[src/rtl/step_ctrl_pkg.sv]
// Shared types and constants for the step_ctrl clock-enable generator.
package step_ctrl_pkg;

  typedef enum logic [1:0] {
    S_IDLE = 2'd0,
    S_FIRE = 2'd1,
    S_HELD = 2'd2,
    S_RUN  = 2'd3
  } state_e;

  localparam logic [1:0] SPEED_FULL = 2'd3;

  // Autorepeat timing, in debounce ticks of continuous hold.
  localparam int unsigned AR_DELAY_TICKS  = 64;
  localparam int unsigned AR_PERIOD_TICKS = 8;

endpackage

[src/rtl/btn_debounce.sv]
// Step-button debouncer: 2-FF synchroniser plus tick-sampled consecutive-disagreement counter.
module btn_debounce #(
  parameter int unsigned DEB_SAMPLES = 4
) (
  input  logic clk,
  input  logic rst,
  input  logic tick,
  input  logic din,
  output logic level
);

  localparam logic [3:0] CNT_TERM = 4'(DEB_SAMPLES);

  logic       din_s1_q, din_s2_q;
  logic [3:0] cnt_q, cnt_d;
  logic       level_q, level_d;

  always_comb begin
    cnt_d   = cnt_q;
    level_d = level_q;
    if (tick) begin
      if (din_s2_q != level_q) begin
        if (cnt_q + 4'd1 == CNT_TERM) begin
          level_d = ~level_q;
          cnt_d   = '0;
        end else begin
          cnt_d = cnt_q + 4'd1;
        end
      end else begin
        cnt_d = '0;
      end
    end
  end

  always_ff @(posedge clk or posedge rst) begin
    if (rst) begin
      din_s1_q <= 1'b0;
      din_s2_q <= 1'b0;
      cnt_q    <= '0;
      level_q  <= 1'b0;
    end else begin
      din_s1_q <= din;
      din_s2_q <= din_s1_q;
      cnt_q    <= cnt_d;
      level_q  <= level_d;
    end
  end

  assign level = level_q;

endmodule

[src/rtl/step_ctrl.sv]
// step_ctrl: one-cycle cpu_en strobes for single-step or free-run of the MIPS cores.
// Optional held-button autorepeat is built when STEP_CTRL_AUTOREPEAT_EN is defined.
//
// state  | meaning
// S_IDLE | step mode, waiting for a debounced press
// S_FIRE | issue the single step strobe
// S_HELD | button still down after a strobe, waiting for release
// S_RUN  | periodic strobes at the sw_speed rate
module step_ctrl
  import step_ctrl_pkg::*;
#(
  parameter int unsigned TICK_BIT    = 17,
  parameter int unsigned DEB_SAMPLES = 4,
  parameter int unsigned RUN_BIT     = 20
) (
  input  logic        clk,
  input  logic        rst,
  input  logic [31:0] clkdiv,
  input  logic        btn_step,
  input  logic        sw_run,
  input  logic [1:0]  sw_speed,
  output logic        cpu_en,
  output logic        btn_level,
  output logic [15:0] step_cnt
);

  logic [2:0]  tick_sync_q;
  logic [2:0]  rbit_sync_q;
  logic        run_s1_q, run_s2_q;
  logic [1:0]  spd_s1_q, spd_s2_q;
  logic        run_edge_q;
  logic        lvl_prev_q;
  state_e      state_q, state_d;
  logic        cpu_en_q, cpu_en_d;
  logic [15:0] step_cnt_q;
  logic        tick;
  logic        level;
  logic        run_bit_raw;
  logic        rep_fire;
  logic        unused_clkdiv;

  // Only a few divider bits are consumed; fold the rest away.
  assign unused_clkdiv = ^clkdiv;

  always_comb begin
    case (spd_s2_q)
      2'd0:    run_bit_raw = clkdiv[RUN_BIT];
      2'd1:    run_bit_raw = clkdiv[RUN_BIT+1];
      default: run_bit_raw = clkdiv[RUN_BIT+2];
    endcase
  end

  assign tick = tick_sync_q[1] & ~tick_sync_q[2];

  btn_debounce #(.DEB_SAMPLES(DEB_SAMPLES)) u_deb (
    .clk   (clk),
    .rst   (rst),
    .tick  (tick),
    .din   (btn_step),
    .level (level)
  );

`ifdef STEP_CTRL_AUTOREPEAT_EN
  logic [6:0] hold_cnt_q, hold_cnt_d;

  // Hold counter only runs while parked in S_HELD, so any exit re-arms the delay.
  always_comb begin
    hold_cnt_d = hold_cnt_q;
    rep_fire   = 1'b0;
    if (state_q != S_HELD) begin
      hold_cnt_d = '0;
    end else if (tick) begin
      if (hold_cnt_q == 7'(AR_DELAY_TICKS + AR_PERIOD_TICKS - 1)) begin
        rep_fire   = level;
        hold_cnt_d = 7'(AR_DELAY_TICKS);
      end else begin
        hold_cnt_d = hold_cnt_q + 7'd1;
      end
    end
  end

  always_ff @(posedge clk or posedge rst) begin
    if (rst) hold_cnt_q <= '0;
    else     hold_cnt_q <= hold_cnt_d;
  end
`else
  assign rep_fire = 1'b0;
`endif

  always_comb begin
    state_d  = state_q;
    cpu_en_d = rep_fire;
    unique case (state_q)
      S_IDLE: begin
        if (run_s2_q)                 state_d = S_RUN;
        else if (level && !lvl_prev_q) state_d = S_FIRE;
      end
      S_FIRE: begin
        cpu_en_d = 1'b1;
        state_d  = S_HELD;
      end
      S_HELD: begin
        if (run_s2_q)    state_d = S_RUN;
        else if (!level) state_d = S_IDLE;
      end
      S_RUN: begin
        cpu_en_d = (spd_s2_q == SPEED_FULL) || run_edge_q;
        if (!run_s2_q) state_d = level ? S_HELD : S_IDLE;
      end
      default: state_d = S_IDLE;
    endcase
  end

  always_ff @(posedge clk or posedge rst) begin
    if (rst) begin
      tick_sync_q <= '0;
      rbit_sync_q <= '0;
      run_s1_q    <= 1'b0;
      run_s2_q    <= 1'b0;
      spd_s1_q    <= '0;
      spd_s2_q    <= '0;
      run_edge_q  <= 1'b0;
      lvl_prev_q  <= 1'b0;
      state_q     <= S_IDLE;
      cpu_en_q    <= 1'b0;
      step_cnt_q  <= '0;
    end else begin
      tick_sync_q <= {tick_sync_q[1:0], clkdiv[TICK_BIT]};
      rbit_sync_q <= {rbit_sync_q[1:0], run_bit_raw};
      run_s1_q    <= sw_run;
      run_s2_q    <= run_s1_q;
      spd_s1_q    <= sw_speed;
      spd_s2_q    <= spd_s1_q;
      run_edge_q  <= rbit_sync_q[1] & ~rbit_sync_q[2];
      lvl_prev_q  <= level;
      state_q     <= state_d;
      cpu_en_q    <= cpu_en_d;
      step_cnt_q  <= step_cnt_q + {15'd0, cpu_en_q};
    end
  end

  assign cpu_en    = cpu_en_q;
  assign btn_level = level;
  assign step_cnt  = step_cnt_q;

endmodule
[config.mk]
export PLATFORM = asap7
export DESIGN_NAME = step_ctrl
export DESIGN_NICKNAME = d
export VERILOG_FILES = /design/src/rtl/step_ctrl_pkg.sv /design/src/rtl/btn_debounce.sv /design/src/rtl/step_ctrl.sv
export SDC_FILE = /design/constraint.sdc
export NUM_CORES = 1
export LEC_CHECK = 0
export BUFFER_PORTS_ARGS = -buffer_cell BUFx2_ASAP7_75t_R
export CAP_MARGIN = 20
export CORE_ASPECT_RATIO = 1.4
export CORE_MARGIN = 1
export CORE_UTILIZATION = 40
export CORNER = WC
export CTS_CLUSTER_SIZE = 10
export DETAILED_ROUTE_END_ITERATION = 6
export GPL_TIMING_DRIVEN = 0
export PLACE_DENSITY_LB_ADDON = 0.1
export REMOVE_ABC_BUFFERS = 1
export SYNTH_ARGS = -nofsm -noshare
export SYNTH_HDL_FRONTEND = slang
export SYNTH_SLANG_ARGS = --single-unit
[constraint.sdc]
# times in ps, capacitances in fF
create_clock -name clk -period 665 [get_ports clk]
set_input_delay 133 -clock clk [delete_from_list [all_inputs] [get_ports clk]]
set_output_delay 133 -clock clk [all_outputs]
set_load 5 [all_outputs]
== Yosys cells after proc, flatten, opt, wreduce, memory -nomap -nowiden ==
Cells that the tools add are included.
Storage, ports and cells
  bits in registers: 40
Cells by class
  $add $sub $neg: 2
  equality and inequality tests: 10
  mux-type cells: 11
  bitwise gates (word level): 5
  reductions and logical operators: 7
Operators with widths (count)
  $add 16x1->16: 1
  $mux 2: 6
  $mux 4: 2
  $pmux 2 s4: 1
  $eq 2x2->1 const B: 3
  $ne 3x3->1 const B: 2
  $reduce_and 3->1: 2
  $add 4x1->4 const B: 1
  $eq 2x1->1 const B: 2
  $eq 4x3->1 const B: 1
  $logic_not 2->1: 2
  $pmux 1 s2: 2
  $not 1->1: 3
  $and 1x1->1: 2
  $ne 2x2->1 const B: 1
  $logic_and 1x1->1: 1
  $logic_not 1->1: 1
  $logic_or 1x1->1: 1
  $ne 1x1->1: 1

== Longest topological paths before layout ==
Gate-level depths: netlist of run 1.
  depth in word-level cells: 5
  mapped depth: 4

== By module ==
Synthesis of run 1 repeated with hierarchy kept, for this count alone.
Unflattened totals
  cells, all modules: 142
  area, all modules: 23.882 um^2
By module, submodules not included
  step_ctrl: times used 1, cells each 109, area an instance 19.027 um^2
  btn_debounce: times used 1, cells each 33, area an instance 4.855 um^2

== Worst setup path before layout of run 1 ==
No wires, ideal clock.
  path kind: register -> register
  start: reg step_cnt_q[0], in the netlist step_cnt[0]
  end: reg step_cnt_q[13], in the netlist step_cnt[13]
  setup time: 34.8 ps
  data arrival time: 379.1 ps
  path slack: 251.1 ps
  cell stages (with the launch flop): 5
  period minus slack after synthesis: 413.9 ps
  path through: DFFASRHQNx1 > OR5x2 > OR4x2 > OR3x1 > XNOR2x2
On the way
  word-level cells in the longest chain between the ends: 1
RTL lines
  start: declaration: line step_ctrl.sv:35  | logic [15:0] step_cnt_q;
  start signal: assignment: line step_ctrl.sv:138  | step_cnt_q <= step_cnt_q + {15'd0, cpu_en_q};
  $add 16x1->16: line step_ctrl.sv:138
No other way between the ends.
A chain may end at the register's enable or synchronous reset.

== Worst setup path after layout of run 1 ==
  start: reg cpu_en_q, in the netlist cpu_en
  end: reg step_cnt_q[13], in the netlist step_cnt[13]
On the way
  word-level cells in the longest chain between the ends: 1
RTL lines
  start: declaration: line step_ctrl.sv:34  | logic cpu_en_q, cpu_en_d;
  start signal: assignment: line step_ctrl.sv:137  | cpu_en_q <= cpu_en_d;
  $add 16x1->16: line step_ctrl.sv:138
No other way between the ends.

==> results.toml, run 1 <==
[route]
ant_nets = 0
viasPerCell = 4.954
vias = 1397
drc = 0
drtIter0Drc = 45
wl_per_cell_um = 1.273
dr.pass1.iters = 2
wl_um = 359

[die]
coreArea_um2 = 58.22
rows = 33
die_h_um = 11.19
initial_utilization = 0.4145
pin_count = 56
die_w_um = 8.564
die_area_um2 = 95.83

[place]
dpl.hpwl_um = 282
port_buffers = 27
gp_congestion = 0.5209
place_inst = 274
dp_slack_ps = 233.9

[global_route]
gr-total-overflow = 0
grt_max_degree = 22
grt_pass1_wl_um = 631
grt_usage = 0.05112
grt_pass1_vias = 1485

[worst_hold_path]
hp-class = "input port to flip-flop"

[power]
power_density_nw_per_um2 = 4403
peakVddDrop_mv = 1.101
leakagePower_nw = 280.2

[clock_network]
cts_max_path_buffers = 2
cts_resized = 0
cts_tree = "done"
cts_sinks = 40
cts_buffers = 5
postCtsSetupBuffers = 0
path_clk_slew_ps = 56
h-tree-depth = 2
postCtsHoldBufs = 0
clock_latency_ps = 79
cts_root_buf = "BUFx2"

[timing]
max_freq_mhz = 2287
skew_ps = 9.623
period_share = 0.6576
tightest_slew_ps = 141.6
final.setup.tns_ps = 0
holdWs_ps = 43.83
fin_crit_ps = 437.3
hold_violations = 0
slew_viol_final = 0
slew_headroom = 0.5576
setup_ws_ps = 227.7
setup_viol = 0
rsz0062_at_grt = "no"

[cells_and_area]
stdcell_count = 282
area_delta_synth_final_pct = 27.31
antenna_cells = 0
drive_gt1_frac = 0.3056
nets = 253

[synth]
async_flop_share = 1.000
yosysMostFrequentCell = "DFFASRHQNx1"
synth_common_cells = "DFFASRHQNx1, INVx1, XNOR2x2, AND2x2"
synth-main-ff-cell = "DFFASRHQNx1"
syn-mean-instance-area_um2 = 0.1711
synth.area.top_cells = "DFFASRHQNx1, INVx1, XNOR2x2"
yosys.area.top_type = "DFFASRHQNx1"
synth.distinct_cells = 24
yosysWarnings = 1
synth_seq_cells = 40
synthDominantCellAreaShare = 0.6284
ys_seq_area_frac = 0.6284
syn_area_um2 = 24.13
synth_cells = 141

[run_status]
status = "completed"

[run]
max_cap_violations = 0

[setup_path]
crit_type = "flip-flop to flip-flop"
crit_path_start_kind = "flip-flop"
critPathArrivalTime_ps = 491
path_max_fanout = 6
cp-end-kind = "flip-flop"
cp.required_ps = 718
## area by class of cell
cell class | count | area, um2
clock buffers | 7 | 0.6415
repair buffers | 28 | 2.231
well taps | 66 | 1.925
fillers | 315 | 27.50
multi-input cells | 64 | 7.348
tie cells | 40 | 1.750
clock inverters | 1 | 0.07290
flip-flops and latches | 40 | 15.16
inverters | 36 | 1.589
## cell families (layout without fill, tap and decap cells)
kind of cell	Yosys count	count (layout)	synth area share
simple gates	33	33	0.1323
compound gates	17	17	0.07674
other cells	1	40	0.001813
xor+xnor	14	14	0.09547
buf+inv	36	72	0.06526
flops	40	40	0.6284
## registers in the layout, indices dropped and copies added, names as in the netlist
| name | cells |
|---|---|
| lvl_prev_q | 1 |
| rbit_sync_q | 3 |
| spd_s1_q | 2 |
| state_q | 2 |
| u_deb.din_s2_q | 1 |
| u_deb.level | 1 |
| tick_sync_q | 3 |
| run_s1_q | 1 |
| spd_s2_q | 2 |
| u_deb.cnt_q | 4 |
| run_edge_q | 1 |
| cpu_en | 1 |
| step_cnt | 16 |
| run_s2_q | 1 |
| u_deb.din_s1_q | 1 |
## critical path, stage by stage, from the launching register on
cell	delay, ps
DFFASRHQNx1	121
OR5x2	103
OR4x2	90
OR3x1	52
XNOR2x2	45
## final timing paths
check	from	cells past startpoint	endpoint	slack [ps]
max in group asynchronous	rst	3	step_cnt[5]	478
min in group asynchronous	rst	2	step_cnt[3]	76
worst max-delay path	cpu_en	4	step_cnt[13]	228
worst min-delay path	sw_speed[1]	1	spd_s1_q[1]	44
worst min register to register	u_deb.din_s1_q	1	u_deb.din_s2_q	56
worst max register to register	cpu_en	4	step_cnt[13]	228
## metal layers
| layer | GRT usage | up-vias | routed length, um |
|---|---|---|---|
| M1 | - | 539 | - |
| M2 | 0.08714 | 777 | 114 |
| M3 | 0.1129 | 59 | 195 |
| M4 | 0.02307 | 22 | 24 |
| M5 | 0.02693 | 0 | 25 |
| M6 | 0 | 0 | 0 |
| M7 | 0 | - | 0 |
## cells in the final DEF (no fill, tap or decap), types with 2 or more instances in the layout
cell type	instances
NAND2x1	2
XNOR2x2	9
OAI21x1	5
INVx1	35
OR3x1	5
OR2x2	4
OA211x2	2
OR4x1	4
AO21x1	5
AND2x2	7
NOR2x1	3
OA21x2	3
XNOR2x1	4
DFFASRHQNx1	40
BUFx2	33
OR5x1	3
TIEHIx1	40
## power breakdown
group / internal (W) / switching [W]
Sequential: 0.0000547 / 0.00000849
Clock: 0.0000126 / 0.0000173
Combinational: 0.0000186 / 0.0000234
Total: 0.0000858 / 0.0000491
## metrics by stage
stage | utilization | instance area, um2 | total power [W]
2_1_floorplan | - | 25.84 | 0.00009663
3_3_place_gp | 0.5106 | 29.73 | 0.0001061
3_5_place_dp | 0.5154 | 30.01 | 0.0001069
4_1_cts | 0.5277 | 30.72 | 0.0001366
5_1_grt | 0.5277 | 30.72 | 0.0001408
6_report | 0.5277 | 30.72 | 0.0001352
(Power assumes the default switching activity.)
==> run 2, diff against run 1 <==
- ABC_AREA: default -> 1
- clock period: 665 -> 460 ps (I/O delays scaled with it)
==> run 2 against run 1 <==
Setup slack got worse by 160 ps; final cell count increased by 24%; register-to-register slack got worse by 110 ps; cell area increased by 20%; synthesized cell count increased by 38%; synthesized area increased by 22%; count of clock-buffer cells in the layout unchanged; flip-flop and latch count unchanged; die area increased by 17%; routed wire length increased by 19%; non-clock buffer count increased by 6.
==> results.toml, run 2 <==
[run_status]
status = "completed"

[clock_network]
cts_max_path_buffers = 2
cts_tree = "done"
cts_root_buf = "BUFx2"
path_clk_slew_ps = 54
cts_buffers = 5
postCtsSetupBuffers = 0
cts_sinks = 40
h-tree-depth = 2
clock_latency_ps = 79
cts_resized = 0

[cells_and_area]
final_cell_mix = "DFFASRHQNx1, TIEHIx1, INVx1, BUFx2, NOR2x1"
antenna_cells = 0
fill_cells = 433
nets = 312
largest_reg_flops = 16
drive_gt1_frac = 0.3200
area_delta_synth_final_pct = 24.89

[power]
peakVddDrop_mv = 1.415
switching_power_w = 0.00009912
swShare = 0.4053
leakagePower_nw = 335.7
p_total_w = 0.0002446
internal_power_w = 0.0001451
seqPwrFrac = 0.432
combPwrFrac = 0.390
pwr-share-clk = 0.178
power_density_nw_per_um2 = 6645

[synth]
synthAdderAreaFrac = 0
synth_common_cells = "DFFASRHQNx1, INVx1, NOR2x1, NAND2x1"
synth-compound-area-share = 0.08610
synthXorXnorAreaFrac = 0.04899
yosys.area.top_type = "DFFASRHQNx1"
syn_area_um2 = 29.47
synth_cells = 194
yosysWarnings = 1
synth_comb_area_leader = "simple AND/OR/NAND/NOR gates"
synth-main-ff-cell = "DFFASRHQNx1"
yosysMostFrequentCell = "DFFASRHQNx1"
synthSimpleGateAreaFrac = 0.2825
synthDominantCellAreaShare = 0.5146
synth_seq_cells = 40
synth.area.top_cells = "DFFASRHQNx1, NOR2x1, INVx1"
synth.distinct_cells = 24
syn-mean-instance-area_um2 = 0.1519
async_flop_share = 1.000
ys_seq_area_frac = 0.5146

[die]
pin_count = 56
die_h_um = 12.15
rows = 37
initial_utilization = 0.4107
die_area_um2 = 112.5
coreArea_um2 = 71.75
die_w_um = 9.253

[route]
m3_length_um = 241
drc = 0
wl_um = 429
m2Wirelength_um = 143
ant_nets = 0
vias = 1700
drtIter0Drc = 12
wl_per_cell_um = 1.229
wl_m4_um = 23
dr.pass1.iters = 2
viasPerCell = 4.871

[setup_path]
cp.required_ps = 368
crit_type = "flip-flop to primary output"
cp-end-kind = "primary output"
crit_path_start_kind = "flip-flop"
rr_endpoint = "step_cnt[6]"
worstRegToRegCells = 4
critPathArrivalTime_ps = 301
path_max_fanout = 5
reg2reg_slack_ps = 121
crit_start = "u_deb.level"
timing.rr.start = "cpu_en"

[global_route]
use_m2 = 0.09487
grt_use_m4 = 0.01909
grt_busiest_layer = "M3"
grt_pass1_vias = 1742
use_m3 = 0.1189
gr-total-overflow = 0
grt_usage = 0.05279
grt_max_degree = 22
grt_pass1_wl_um = 755

[worst_hold_path]
hp-class = "input port to asynchronous set/reset pin"

[run]
max_cap_violations = 0

[timing]
setup_viol = 0
max_freq_mhz = 2545
setup_ws_ps = 67.00
rsz0062_at_grt = "no"
skew_ps = 7.739
holdWs_ps = 17.94
hold_violations = 0
final.setup.tns_ps = 0
slew_viol_final = 0
slew_headroom = 0.7228
tightest_slew_ps = 88.71
period_share = 0.8543
fin_crit_ps = 393.0

[place]
dp_slack_ps = 127.6
gp_congestion = 0.5188
port_buffers = 27
dpl.hpwl_um = 357.3
==> run 2: cell types whose count changed after synthesis, sizes merged, moves of 4 or more <==
cell and change:
OR4 -5, XNOR2 -12, OR5 -4, XOR2 +7, NOR2 +30, NAND2 +21
AOI21 +8, INV +7, OR2 -4, NAND3 +4, AND2 +7
==> run 2: cell families (layout without fill, tap and decap cells) <==
logic type	count (synthesis)	count (layout)
simple gates	79	79
buf+inv	43	85
flops	40	40
compound gates	22	22
xor+xnor	9	9
other cells	1	40
==> run 2: what timing repair did <==
| action | in CTS | in global routing |
|---|---|---|
| hold endpoints to repair | 0 | 5 |
| hold buffers | 0 | 5 |
| setup endpoints to repair | 0 | 0 |
==> run 2: through the flow <==
step | utilization | std cells | area (um2)
floorplan | - | 233 | 31.17
global placement | 0.4920 | 334 | 35.30
detailed placement | 0.4979 | 336 | 35.72
CTS | 0.5078 | 344 | 36.44
global route | 0.5129 | 349 | 36.80
finish | 0.5129 | 349 | 36.80
==> run 2: routing by layer <==
metal,part of all wire,vias up
M7,0,-
M3,0.56,63
M6,0,0
M1,-,691
M5,0.049,0
M2,0.33,921
M4,0.054,25
==> run 2: power groups by stage <==
stage                Clock, W  Sequential [W]  Combinational, W
floorplan                   0        0.000106         0.0000797
global placement            0        0.000108         0.0000940
detailed placement          0        0.000108         0.0000954
CTS                 0.0000451        0.000106         0.0000956
global route        0.0000470        0.000107          0.000101
finish              0.0000436        0.000106         0.0000953
==> run 2: area by class of cell <==
cell class | instances | area, um2 | area share
clock buffer | 7 | 0.6415 | 0.01743
inverter | 43 | 1.968 | 0.05349
sequential | 40 | 15.16 | 0.4120
tap | 74 | 2.158 | 0.05864
timing repair buffer | 34 | 2.741 | 0.07448
clock inverter | 1 | 0.07290 | 0.001981
tie | 40 | 1.750 | 0.04754
multi-input combinational | 110 | 12.31 | 0.3344
==> run 2: worst max-delay path by stage <==
stage | end | slack (ps) | cells after the start
2_1_floorplan | step_cnt[6] | 150 | 4
3_3_place_gp | step_cnt[2] | 112 | 2
3_5_place_dp | step_cnt[13] | 128 | 5
4_1_cts | btn_level | 62 | 2
5_1_grt | btn_level | 53 | 2
6_report | btn_level | 67 | 2
==> run 2: worst max-delay path, cell delays in order, from the launching register on <==
cell         delay [ps]
DFFASRHQNx1         128
INVx2                42
BUFx2                53
